## src/rtl/fxp8s_shift_arbiter_pkg.sv

```systemverilog
// Shared constants and types for the FXP8S shift arbiter.
// FXP8S is 8-bit sign-magnitude: bit 7 sign, bits 6:0 magnitude.
package fxp8s_shift_arbiter_pkg;
  localparam int FXP_W     = 8;
  localparam int MAG_W     = FXP_W - 1;
  localparam int SH_W      = 3;
  localparam int DEF_NREQ  = 4;
  localparam int DEF_CNT_W = 16;
  localparam int ID_W      = 2;

  typedef logic [FXP_W-1:0] fxp8s_t;

  typedef struct packed {
    fxp8s_t          data;
    fxp8s_t          shift;
    logic [ID_W-1:0] id;
  } op_t;
endpackage

```

## src/rtl/fxp8s_var_shifter.sv

```systemverilog
// Variable shift of an FXP8S operand; the shift control is itself FXP8S:
// positive shifts left (saturating), negative shifts right (truncating).
module fxp8s_var_shifter
  import fxp8s_shift_arbiter_pkg::*;
(
  input  fxp8s_t data,
  input  fxp8s_t shift,
  output fxp8s_t result
);

  logic [2*MAG_W-1:0] wide;
  logic [MAG_W-1:0]   mag;
  logic [SH_W-1:0]    amt;
  logic               big;
  logic               nz;

  always_comb begin
    amt  = shift[SH_W-1:0];
    big  = |shift[MAG_W-1:SH_W];
    nz   = |data[MAG_W-1:0];
    wide = {{MAG_W{1'b0}}, data[MAG_W-1:0]} << amt;
    if (shift[FXP_W-1]) begin
      mag = big ? '0 : data[MAG_W-1:0] >> amt;
    end else if (big) begin
      mag = nz ? '1 : '0;
    end else if (|wide[2*MAG_W-1:MAG_W]) begin
      mag = '1;
    end else begin
      mag = wide[MAG_W-1:0];
    end
    // A zero magnitude never carries a sign.
    result = {data[FXP_W-1] & |mag, mag};
  end

endmodule

```

## src/rtl/fxp8s_shift_arbiter.sv

```systemverilog
// Round-robin arbiter feeding a two-stage FXP8S variable-shift pipeline.
// Results leave in acceptance order; done_cnt counts output handshakes.
module fxp8s_shift_arbiter
  import fxp8s_shift_arbiter_pkg::*;
#(
  parameter int NREQ  = DEF_NREQ,
  parameter int CNT_W = DEF_CNT_W
) (
  input  logic                  clk,
  input  logic                  rst,
  input  logic [NREQ-1:0]       req_valid,
  output logic [NREQ-1:0]       req_ready,
  input  logic [FXP_W*NREQ-1:0] req_data,
  input  logic [FXP_W*NREQ-1:0] req_shift,
  output logic                  rsp_valid,
  input  logic                  rsp_ready,
  output fxp8s_t                rsp_data,
  output logic [ID_W-1:0]       rsp_id,
  output logic [CNT_W-1:0]      done_cnt
);

  op_t             s1;
  logic            s1_valid;
  logic [ID_W-1:0] ptr;
  logic [ID_W-1:0] winner;
  logic [ID_W-1:0] idx;
  logic            found;
  logic            s1_free;
  logic            s2_free;
  logic            accept;
  fxp8s_t          sh_out;

  assign s2_free = !rsp_valid | rsp_ready;
  assign s1_free = !s1_valid | s2_free;

  always_comb begin
    winner = ptr;
    found  = 1'b0;
    idx    = ptr;
    for (int k = 0; k < NREQ; k++) begin
      idx = ptr + ID_W'(k);
      if (!found && req_valid[idx]) begin
        winner = idx;
        found  = 1'b1;
      end
    end
  end

  assign accept = found & s1_free & !rst;

  always_comb begin
    req_ready = '0;
    if (accept) req_ready[winner] = 1'b1;
  end

  always_ff @(posedge clk or posedge rst) begin
    if (rst) begin
      s1_valid <= 1'b0;
      s1       <= '0;
      ptr      <= '0;
    end else if (accept) begin
      s1_valid <= 1'b1;
      s1.data  <= req_data[winner*FXP_W +: FXP_W];
      s1.shift <= req_shift[winner*FXP_W +: FXP_W];
      s1.id    <= winner;
      ptr      <= winner + ID_W'(1);
    end else if (s1_free) begin
      s1_valid <= 1'b0;
    end
  end

  fxp8s_var_shifter u_shifter (
    .data   (s1.data),
    .shift  (s1.shift),
    .result (sh_out)
  );

  always_ff @(posedge clk or posedge rst) begin
    if (rst) begin
      rsp_valid <= 1'b0;
      rsp_data  <= '0;
      rsp_id    <= '0;
    end else if (s2_free) begin
      rsp_valid <= s1_valid;
      rsp_data  <= sh_out;
      rsp_id    <= s1.id;
    end
  end

  always_ff @(posedge clk or posedge rst) begin
    if (rst) begin
      done_cnt <= '0;
    end else if (rsp_valid && rsp_ready) begin
      done_cnt <= done_cnt + CNT_W'(1);
    end
  end

endmodule

```

## config.mk

```make
export PLATFORM = asap7
export DESIGN_NAME = fxp8s_shift_arbiter
export DESIGN_NICKNAME = d
export VERILOG_FILES = /design/src/rtl/fxp8s_shift_arbiter_pkg.sv /design/src/rtl/fxp8s_var_shifter.sv /design/src/rtl/fxp8s_shift_arbiter.sv
export SDC_FILE = /design/constraint.sdc
export NUM_CORES = 1
export LEC_CHECK = 0
export BUFFER_PORTS_ARGS = -buffer_cell BUFx2_ASAP7_75t_R
export CAP_MARGIN = 5
export CORE_UTILIZATION = 23
export CORNER = BC
export DETAILED_ROUTE_END_ITERATION = 6
export SLEW_MARGIN = 10
export SYNTH_ARGS = -nofsm -noshare
export SYNTH_HDL_FRONTEND = slang
export SYNTH_SLANG_ARGS = --single-unit
```

## constraint.sdc

```tcl
# times in ps, capacitances in fF
create_clock -name clk -period 310 [get_ports clk]
set_input_delay 46.5 -clock clk [delete_from_list [all_inputs] [get_ports clk]]
set_output_delay 46.5 -clock clk [all_outputs]
set_load 5 [all_outputs]
```

==> results.py, run 1 <==
metrics = {
    "cts": {
        "clock-sinks": 48,
        "cts-hold-fix-buffers": 0,
        "cts_resized": 0,
        "cts_setup_buffers": 0,
        "count_of_h_tree_levels_built_during_cts": 2,
        "clock_insertion_delay_at_the_later_pin_of_the_skew_report_ps": 44,
        "clk_pin_slew_worst_paths_ps": 21,
        "cts-buffers-inserted": 5,
        "cts-root-buf": "BUFx4",
        "clockBufferDepth": 2,
        "tritoncts": "built",
    },
    "routing": {
        "post-route-drc-count": 0,
        "drtIter0Drc": 88,
        "vias": 3825,
        "wirelength_m2_um": 473,
        "first_pass_iters": 3,
        "length_of_routed_m3_wiring_um": 467,
        "drt_total_wl_mm": 1.093,
        "routed_wire_length_per_instance_um": 1.766,
        "m4_wire_len_um": 117,
        "drt-vias-per-instance": 6.179,
        "postRouteAntennaNets": 0,
    },
    "critical_path": {
        "critPathCaptureType": "output port",
        "timing.rr.start": "rsp_valid",
        "critical_path_origin": "ptr[1]",
        "critPathRequiredTime_ps": 264,
        "worst-endpoint-arrival_ps": 253,
        "worst-setup-path-type": "flip-flop to output port",
        "worstPathMaxFanout": 9,
        "start_kind": "flip-flop",
    },
    "sta": {
        "timing.fmax_ghz": 3.335,
        "timing_hold_violations_final": 0,
        "finalSetupViolCount": 0,
        "worst_slew_margin_rel_pct": 66.23,
        "transition_time_at_the_pin_with_the_least_slew_margin_ps": 108.1,
        "period_needed_ps": 299.9,
        "tns_setup_ps": 0,
        "final_clock_period_utilization_by_the_worst_path_pct": 96.73,
        "unrepaired_setup_endpoints_after_global_routing": "no",
        "slew_violations": 0,
        "fin_skew_ps": 3.216,
    },
    "grt": {
        "grt_pass1_vias": 3615,
        "globalRouteOverflowTotal": 0,
        "globalRouteTotalUtil_pct": 4.807,
        "grt_first_pass_wirelength_mm": 1.764,
        "grt_start_max_net_pins": 49,
    },
    "final_layout": {
        "area_growth_syn_to_layout_pct": 25.20,
        "drive_gt1_share_pct": 43.08,
        "fillCellCount": 937,
        "nets": 583,
        "antenna_cells_inserted": 0,
    },
    "synth": {
        "post_synth_main_area_contributors": "DFFASRHQNx1 (37%), AO21x1 (9.0%), OA21x2 (5.7%)",
        "post_synth_inst_count": 374,
        "yosysWarningCount": 1,
        "yosysTopAreaCellShare_pct": 37.44,
        "synthDominantAreaCellType": "DFFASRHQNx1",
        "syn-mean-instance-area_um2": 0.1299,
        "synth_sequential_area_ratio_pct": 37.44,
        "post_synthesis_cell_type_count": 33,
        "ys_seq_elements": 48,
        "syn-cell-area_um2": 48.60,
    },
    "power": {
        "power.density_cell_area_nw_per_um2": 27110,
        "leakage_nw": 29.83,
        "design_power_total_mw": 1.649,
        "irDropWorstVdd_uv": 5101,
    },
    "worst_hold_path": {
        "min_path_type": "input pin to flip-flop",
        "worst_hold_startpoint": "req_data[6]",
    },
    "floorplanning": {
        "fp_rows": 53,
        "chipHeight_um": 16.54,
        "die_area_um2": 273.4,
        "die_w_um": 16.54,
        "starting_density_of_the_core_pct": 23.47,
        "core_um2": 207.1,
        "top_level_ports": 102,
    },
    "place": {
        "gp_congestion": 0.5405,
        "dp_hpwl_um": 886.2,
        "numPortBuffers": 101,
    },
    "flow_run": {
        "max-cap-violations": 0,
    },
    "run_status": {
        "run_status": "complete, no violations",
    },
}
-- final timing paths --
check	end	slack, ps	cells past startpoint
min in group asynchronous	done_cnt[6]	35	3
max in group asynchronous	s1[15]	249	3
max	req_ready[1]	10	7
min reg2reg	s1[0]	40	1
min	s1[16]	29	3
max reg2reg	done_cnt[15]	32	6
-- critical path, stage by stage (launching register included) --
cell	delay, ps
DFFASRHQNx1	63
OR3x1	27
OA21x2	13
OA211x2	26
AOI21x1	29
INVx1	14
AND3x1	15
BUFx2	19
-- kinds of logic after synthesis --
family,synth area share [%]
AOI/OAI and AO/OA,29.10
xor gates and xnor gates,3.330
buffers and inverters,8.101
DFF,37.44
other,0.09001
and+or+nand+nor,21.93
-- cell usage after synthesis --
| cell | instances |
|---|---|
| AND2x2 | 28 |
| AND3x1 | 14 |
| AND4x1 | 3 |
| AO211x2 | 2 |
| AO21x1 | 50 |
| AO221x1 | 1 |
| AO222x2 | 15 |
| AO22x1 | 2 |
| AO32x1 | 3 |
| AOI211x1 | 1 |
| AOI21x1 | 3 |
| AOI221x1 | 1 |
| BUFx2 | 25 |
| DFFASRHQNx1 | 48 |
| INVx1 | 47 |
| INVx2 | 1 |
| NAND2x1 | 22 |
| NOR2x1 | 26 |
| NOR3x1 | 1 |
| OA211x2 | 11 |
| OA21x2 | 27 |
| OA31x2 | 1 |
| OAI21x1 | 8 |
| OR2x2 | 4 |
| OR2x4 | 1 |
| OR3x1 | 6 |
| OR3x2 | 2 |
| OR3x4 | 2 |
| OR4x1 | 5 |
| OR5x1 | 3 |
| TIEHIx1 | 1 |
| XNOR2x1 | 1 |
| XNOR2x2 | 9 |
-- routing by layer --
layer | share of wire [%] | track usage (%)
M2 | 43 | 11.91
M3 | 43 | 8.123
M4 | 11 | 2.260
M5 | 3.1 | 1.521
M6 | 0 | 0
M7 | 0 | 0
-- final cells by class --
cell class,instances,area [µm²],share of cell area (%)
multi-input cells,252,26.42,43.42
flip-flops and latches,48,18.20,29.91
repair buffers,109,8.063,13.25
well taps,106,3.091,5.080
inverters,48,2.129,3.499
tie cells,48,2.100,3.451
clock buffers,7,0.7582,1.246
clock inverters,1,0.08748,0.1438
-- power breakdown --
part	leakage, nW	switching [mW]	internal (mW)
combinational	23.6	0.510	0.524
sequential	5.63	0.115	0.364
clock	0.641	0.0778	0.0596
total	29.8	0.702	0.947
-- placed cells by master (no fill, tap or decap), drive strengths merged, types with 8 or more instances in the layout --
cell type | synthesis | final
OAI21 | 8 | 8
AND2 | 28 | 28
AO222 | 15 | 15
TIEHI | 1 | 48
AO21 | 50 | 50
NAND2 | 22 | 22
DFFASRHQN | 48 | 48
BUF | 25 | 116
AND3 | 14 | 14
INV | 48 | 49
NOR2 | 26 | 26
OA21 | 27 | 27
XNOR2 | 10 | 10
OA211 | 11 | 11
OR3 | 10 | 10
-- flip-flops by register name, summed over array words and instances (netlist names) --
name and flops:
s1_valid 1, rsp_id 2, rsp_data 8, s1 18
rsp_valid 1, ptr 2, done_cnt 16
-- through the flow --
stage               cell area, µm²  hold slack [ps]  setup WS [ps]  cells  utilization, %
floorplan                    50.67            38.30          40.94    421               -
finish                       60.84            29.36          10.14    619           29.38
CTS                          60.84            28.38          9.667    619           29.38
global placement             60.00            40.25          23.27    611           28.97
detailed placement           60.00            40.41          21.47    611           28.97
global route                 60.84            27.62          2.037    619           29.38
(Power assumes the default switching activity.)
==> run 2, diff against run 1 <==
- BUFFER_PORTS_ARGS: -buffer_cell BUFx2_ASAP7_75t_R -> -buffer_cell BUFx4_ASAP7_75t_R
==> run 2 against run 1 <==
Against the previous run: clock power is 10% higher; power is 4.3% higher; largest power group unchanged; via count hardly changed; critical path type unchanged; clock skew is 0.50 ps higher.
==> results.py, run 2 (synthesis gave the netlist of run 1 again) <==
metrics = {
    "final_layout": {
        "multi_input_comb_area_um2": 26.42,
        "layout.cells.most_common": "BUFx4",
        "final_cell_utilization_of_the_core_pct": 31.10,
        "antenna_cells_inserted": 0,
        "nets": 586,
        "post-route-cell-area_um2": 64.41,
        "layout_common_cells": "BUFx4 (106), AO21x1 (50), DFFASRHQNx1 (48), TIEHIx1 (48), INVx1 (46)",
        "ff_latch_area_um2": 18.20,
        "drive_gt1_share_pct": 43.41,
        "largest_register_ffs": 18,
        "max_flop_register": "s1",
        "area_growth_syn_to_layout_pct": 32.55,
        "largestRegisters": "s1: 18 flops, done_cnt: 16 flops, rsp_data: 8 flops",
        "fillCellCount": 981,
    },
    "place": {
        "dp_hpwl_um": 917.8,
        "numPortBuffers": 101,
        "placed_area_um2": 63.00,
        "gp_congestion": 0.5401,
    },
    "routing": {
        "drt_total_wl_mm": 1.123,
        "vias": 3822,
        "postRouteAntennaNets": 0,
        "m4_wire_len_um": 110,
        "drt-vias-per-instance": 6.145,
        "drtIter0Drc": 109,
        "post-route-drc-count": 0,
        "first_pass_iters": 4,
        "routed_wire_length_per_instance_um": 1.805,
        "length_of_routed_m3_wiring_um": 497,
        "wirelength_m2_um": 477,
    },
    "critical_path": {
        "critPathCaptureType": "output port",
        "start_kind": "flip-flop",
        "worst-endpoint-arrival_ps": 242,
        "critical-path-max-stage-delay_ps": 51,
        "timing.rr.start": "rsp_valid",
        "timing.critical_path.max_delay_family": "compound AO/OA/AOI/OAI gates",
        "buffer_and_inverter_count_on_the_worst_path": 3,
        "worst-setup-path-type": "flip-flop to output port",
        "slowest_stage": "DFFASRHQNx1",
        "crit_path_cell_trace": "BUFx3 -> NAND2x1 -> OA21x2 -> OA211x2 -> AOI21x1 -> INVx1 -> AND3x1 -> BUFx4",
        "critPathRequiredTime_ps": 264,
        "critical_path_origin": "ptr[1]",
        "worstPathMaxFanout": 8,
    },
    "sta": {
        "worst_slew_margin_rel_pct": 67.01,
        "slew_violations": 0,
        "timing_hold_violations_final": 0,
        "fin_skew_ps": 3.721,
        "period_needed_ps": 288.9,
        "finalSetupViolCount": 0,
        "tns_setup_ps": 0,
        "final_clock_period_utilization_by_the_worst_path_pct": 93.21,
        "transition_time_at_the_pin_with_the_least_slew_margin_ps": 105.6,
        "timing.fmax_ghz": 3.461,
        "final.hold.worst_slack_ps": 31.99,
        "unrepaired_setup_endpoints_after_global_routing": "no",
    },
    "floorplanning": {
        "die_area_um2": 273.4,
        "top_level_ports": 102,
        "core_um2": 207.1,
        "fp_rows": 53,
        "die_w_um": 16.54,
        "chipHeight_um": 16.54,
        "starting_density_of_the_core_pct": 23.47,
    },
    "cts": {
        "clock-sinks": 48,
        "clk_pin_slew_worst_paths_ps": 23,
        "cts-root-buf": "BUFx4",
        "cts-buffers-inserted": 5,
        "cts_setup_buffers": 0,
        "count_of_h_tree_levels_built_during_cts": 2,
        "cts_resized": 0,
        "clockBufferDepth": 2,
        "cts-hold-fix-buffers": 0,
        "clock_insertion_delay_at_the_later_pin_of_the_skew_report_ps": 46,
        "tritoncts": "built",
    },
    "grt": {
        "grt_start_max_net_pins": 49,
        "globalRouteTotalUtil_pct": 5.020,
        "grt_first_pass_wirelength_mm": 1.843,
        "globalRouteOverflowTotal": 0,
        "grt_pass1_vias": 3694,
    },
    "run_status": {
        "run_status": "complete, no violations",
    },
    "power": {
        "leakage_nw": 33.63,
        "irDropWorstVdd_uv": 4762,
        "power.density_cell_area_nw_per_um2": 26690,
    },
    "worst_hold_path": {
        "worst_hold_startpoint": "rsp_ready",
        "min_path_type": "input pin to flip-flop",
    },
    "flow_run": {
        "max-cap-violations": 0,
    },
}
-- run 2: cell types whose count changed in the layout (fill, tap and decap cells not counted) --
cell / delta
CKINVDCx5p33: +1
BUFx8: -1
BUFx2: -102
BUFx3: +2
BUFx12: +1
BUFx6f: +1
BUFx4: +101
-- run 2: layout make-up --
type,instances,share of cell area (%)
multi-input combinational,252,41.01
inverter,48,3.305
clock buffer,6,1.154
timing repair buffer,112,17.59
clock inverter,2,0.6338
tap,106,4.799
tie,48,3.259
sequential,48,28.25
-- run 2: metal layers --
metal	global-route usage, %	vias up	part of all wire (%)
M7	0	-	0
M6	0	0	0
M5	1.682	0	3.3
M4	2.260	36	9.8
M3	9.075	191	44
M2	11.71	2069	42
M1	-	1526	-
-- run 2: power breakdown --
group / switching (mW) / total (mW) / internal, mW
Sequential: 0.120 / 0.483 / 0.364
Combinational: 0.507 / 1.09 / 0.578
Clock: 0.0846 / 0.151 / 0.0660
Total: 0.712 / 1.72 / 1.01
-- run 2: worst paths after layout --
path,to,slack (ps),cells after the start
worst max register to register,done_cnt[15],31,6
min in group asynchronous,done_cnt[4],39,3
worst min-delay path,done_cnt[0],32,4
worst max-delay path,req_ready[0],21,8
max in group asynchronous,s1[3],247,3
worst min register to register,rsp_valid,39,1
-- run 2: metrics by stage --
stage / cells / total power, mW / setup slack (ps)
2_1_floorplan: 421 / 1.373 / 40.94
3_3_place_gp: 611 / 1.563 / 21.85
3_5_place_dp: 611 / 1.571 / 19.37
4_1_cts: 619 / 1.721 / 7.180
5_1_grt: 622 / 1.795 / 9.999
6_report: 622 / 1.719 / 21.05
-- run 2: worst register-to-register path, delay by kind of cell (launching register included) --
kind                      cells  stage delay (ps)
xor gates and xnor gates      1               10
DFF                           1               55
and+or+nand+nor               5              200
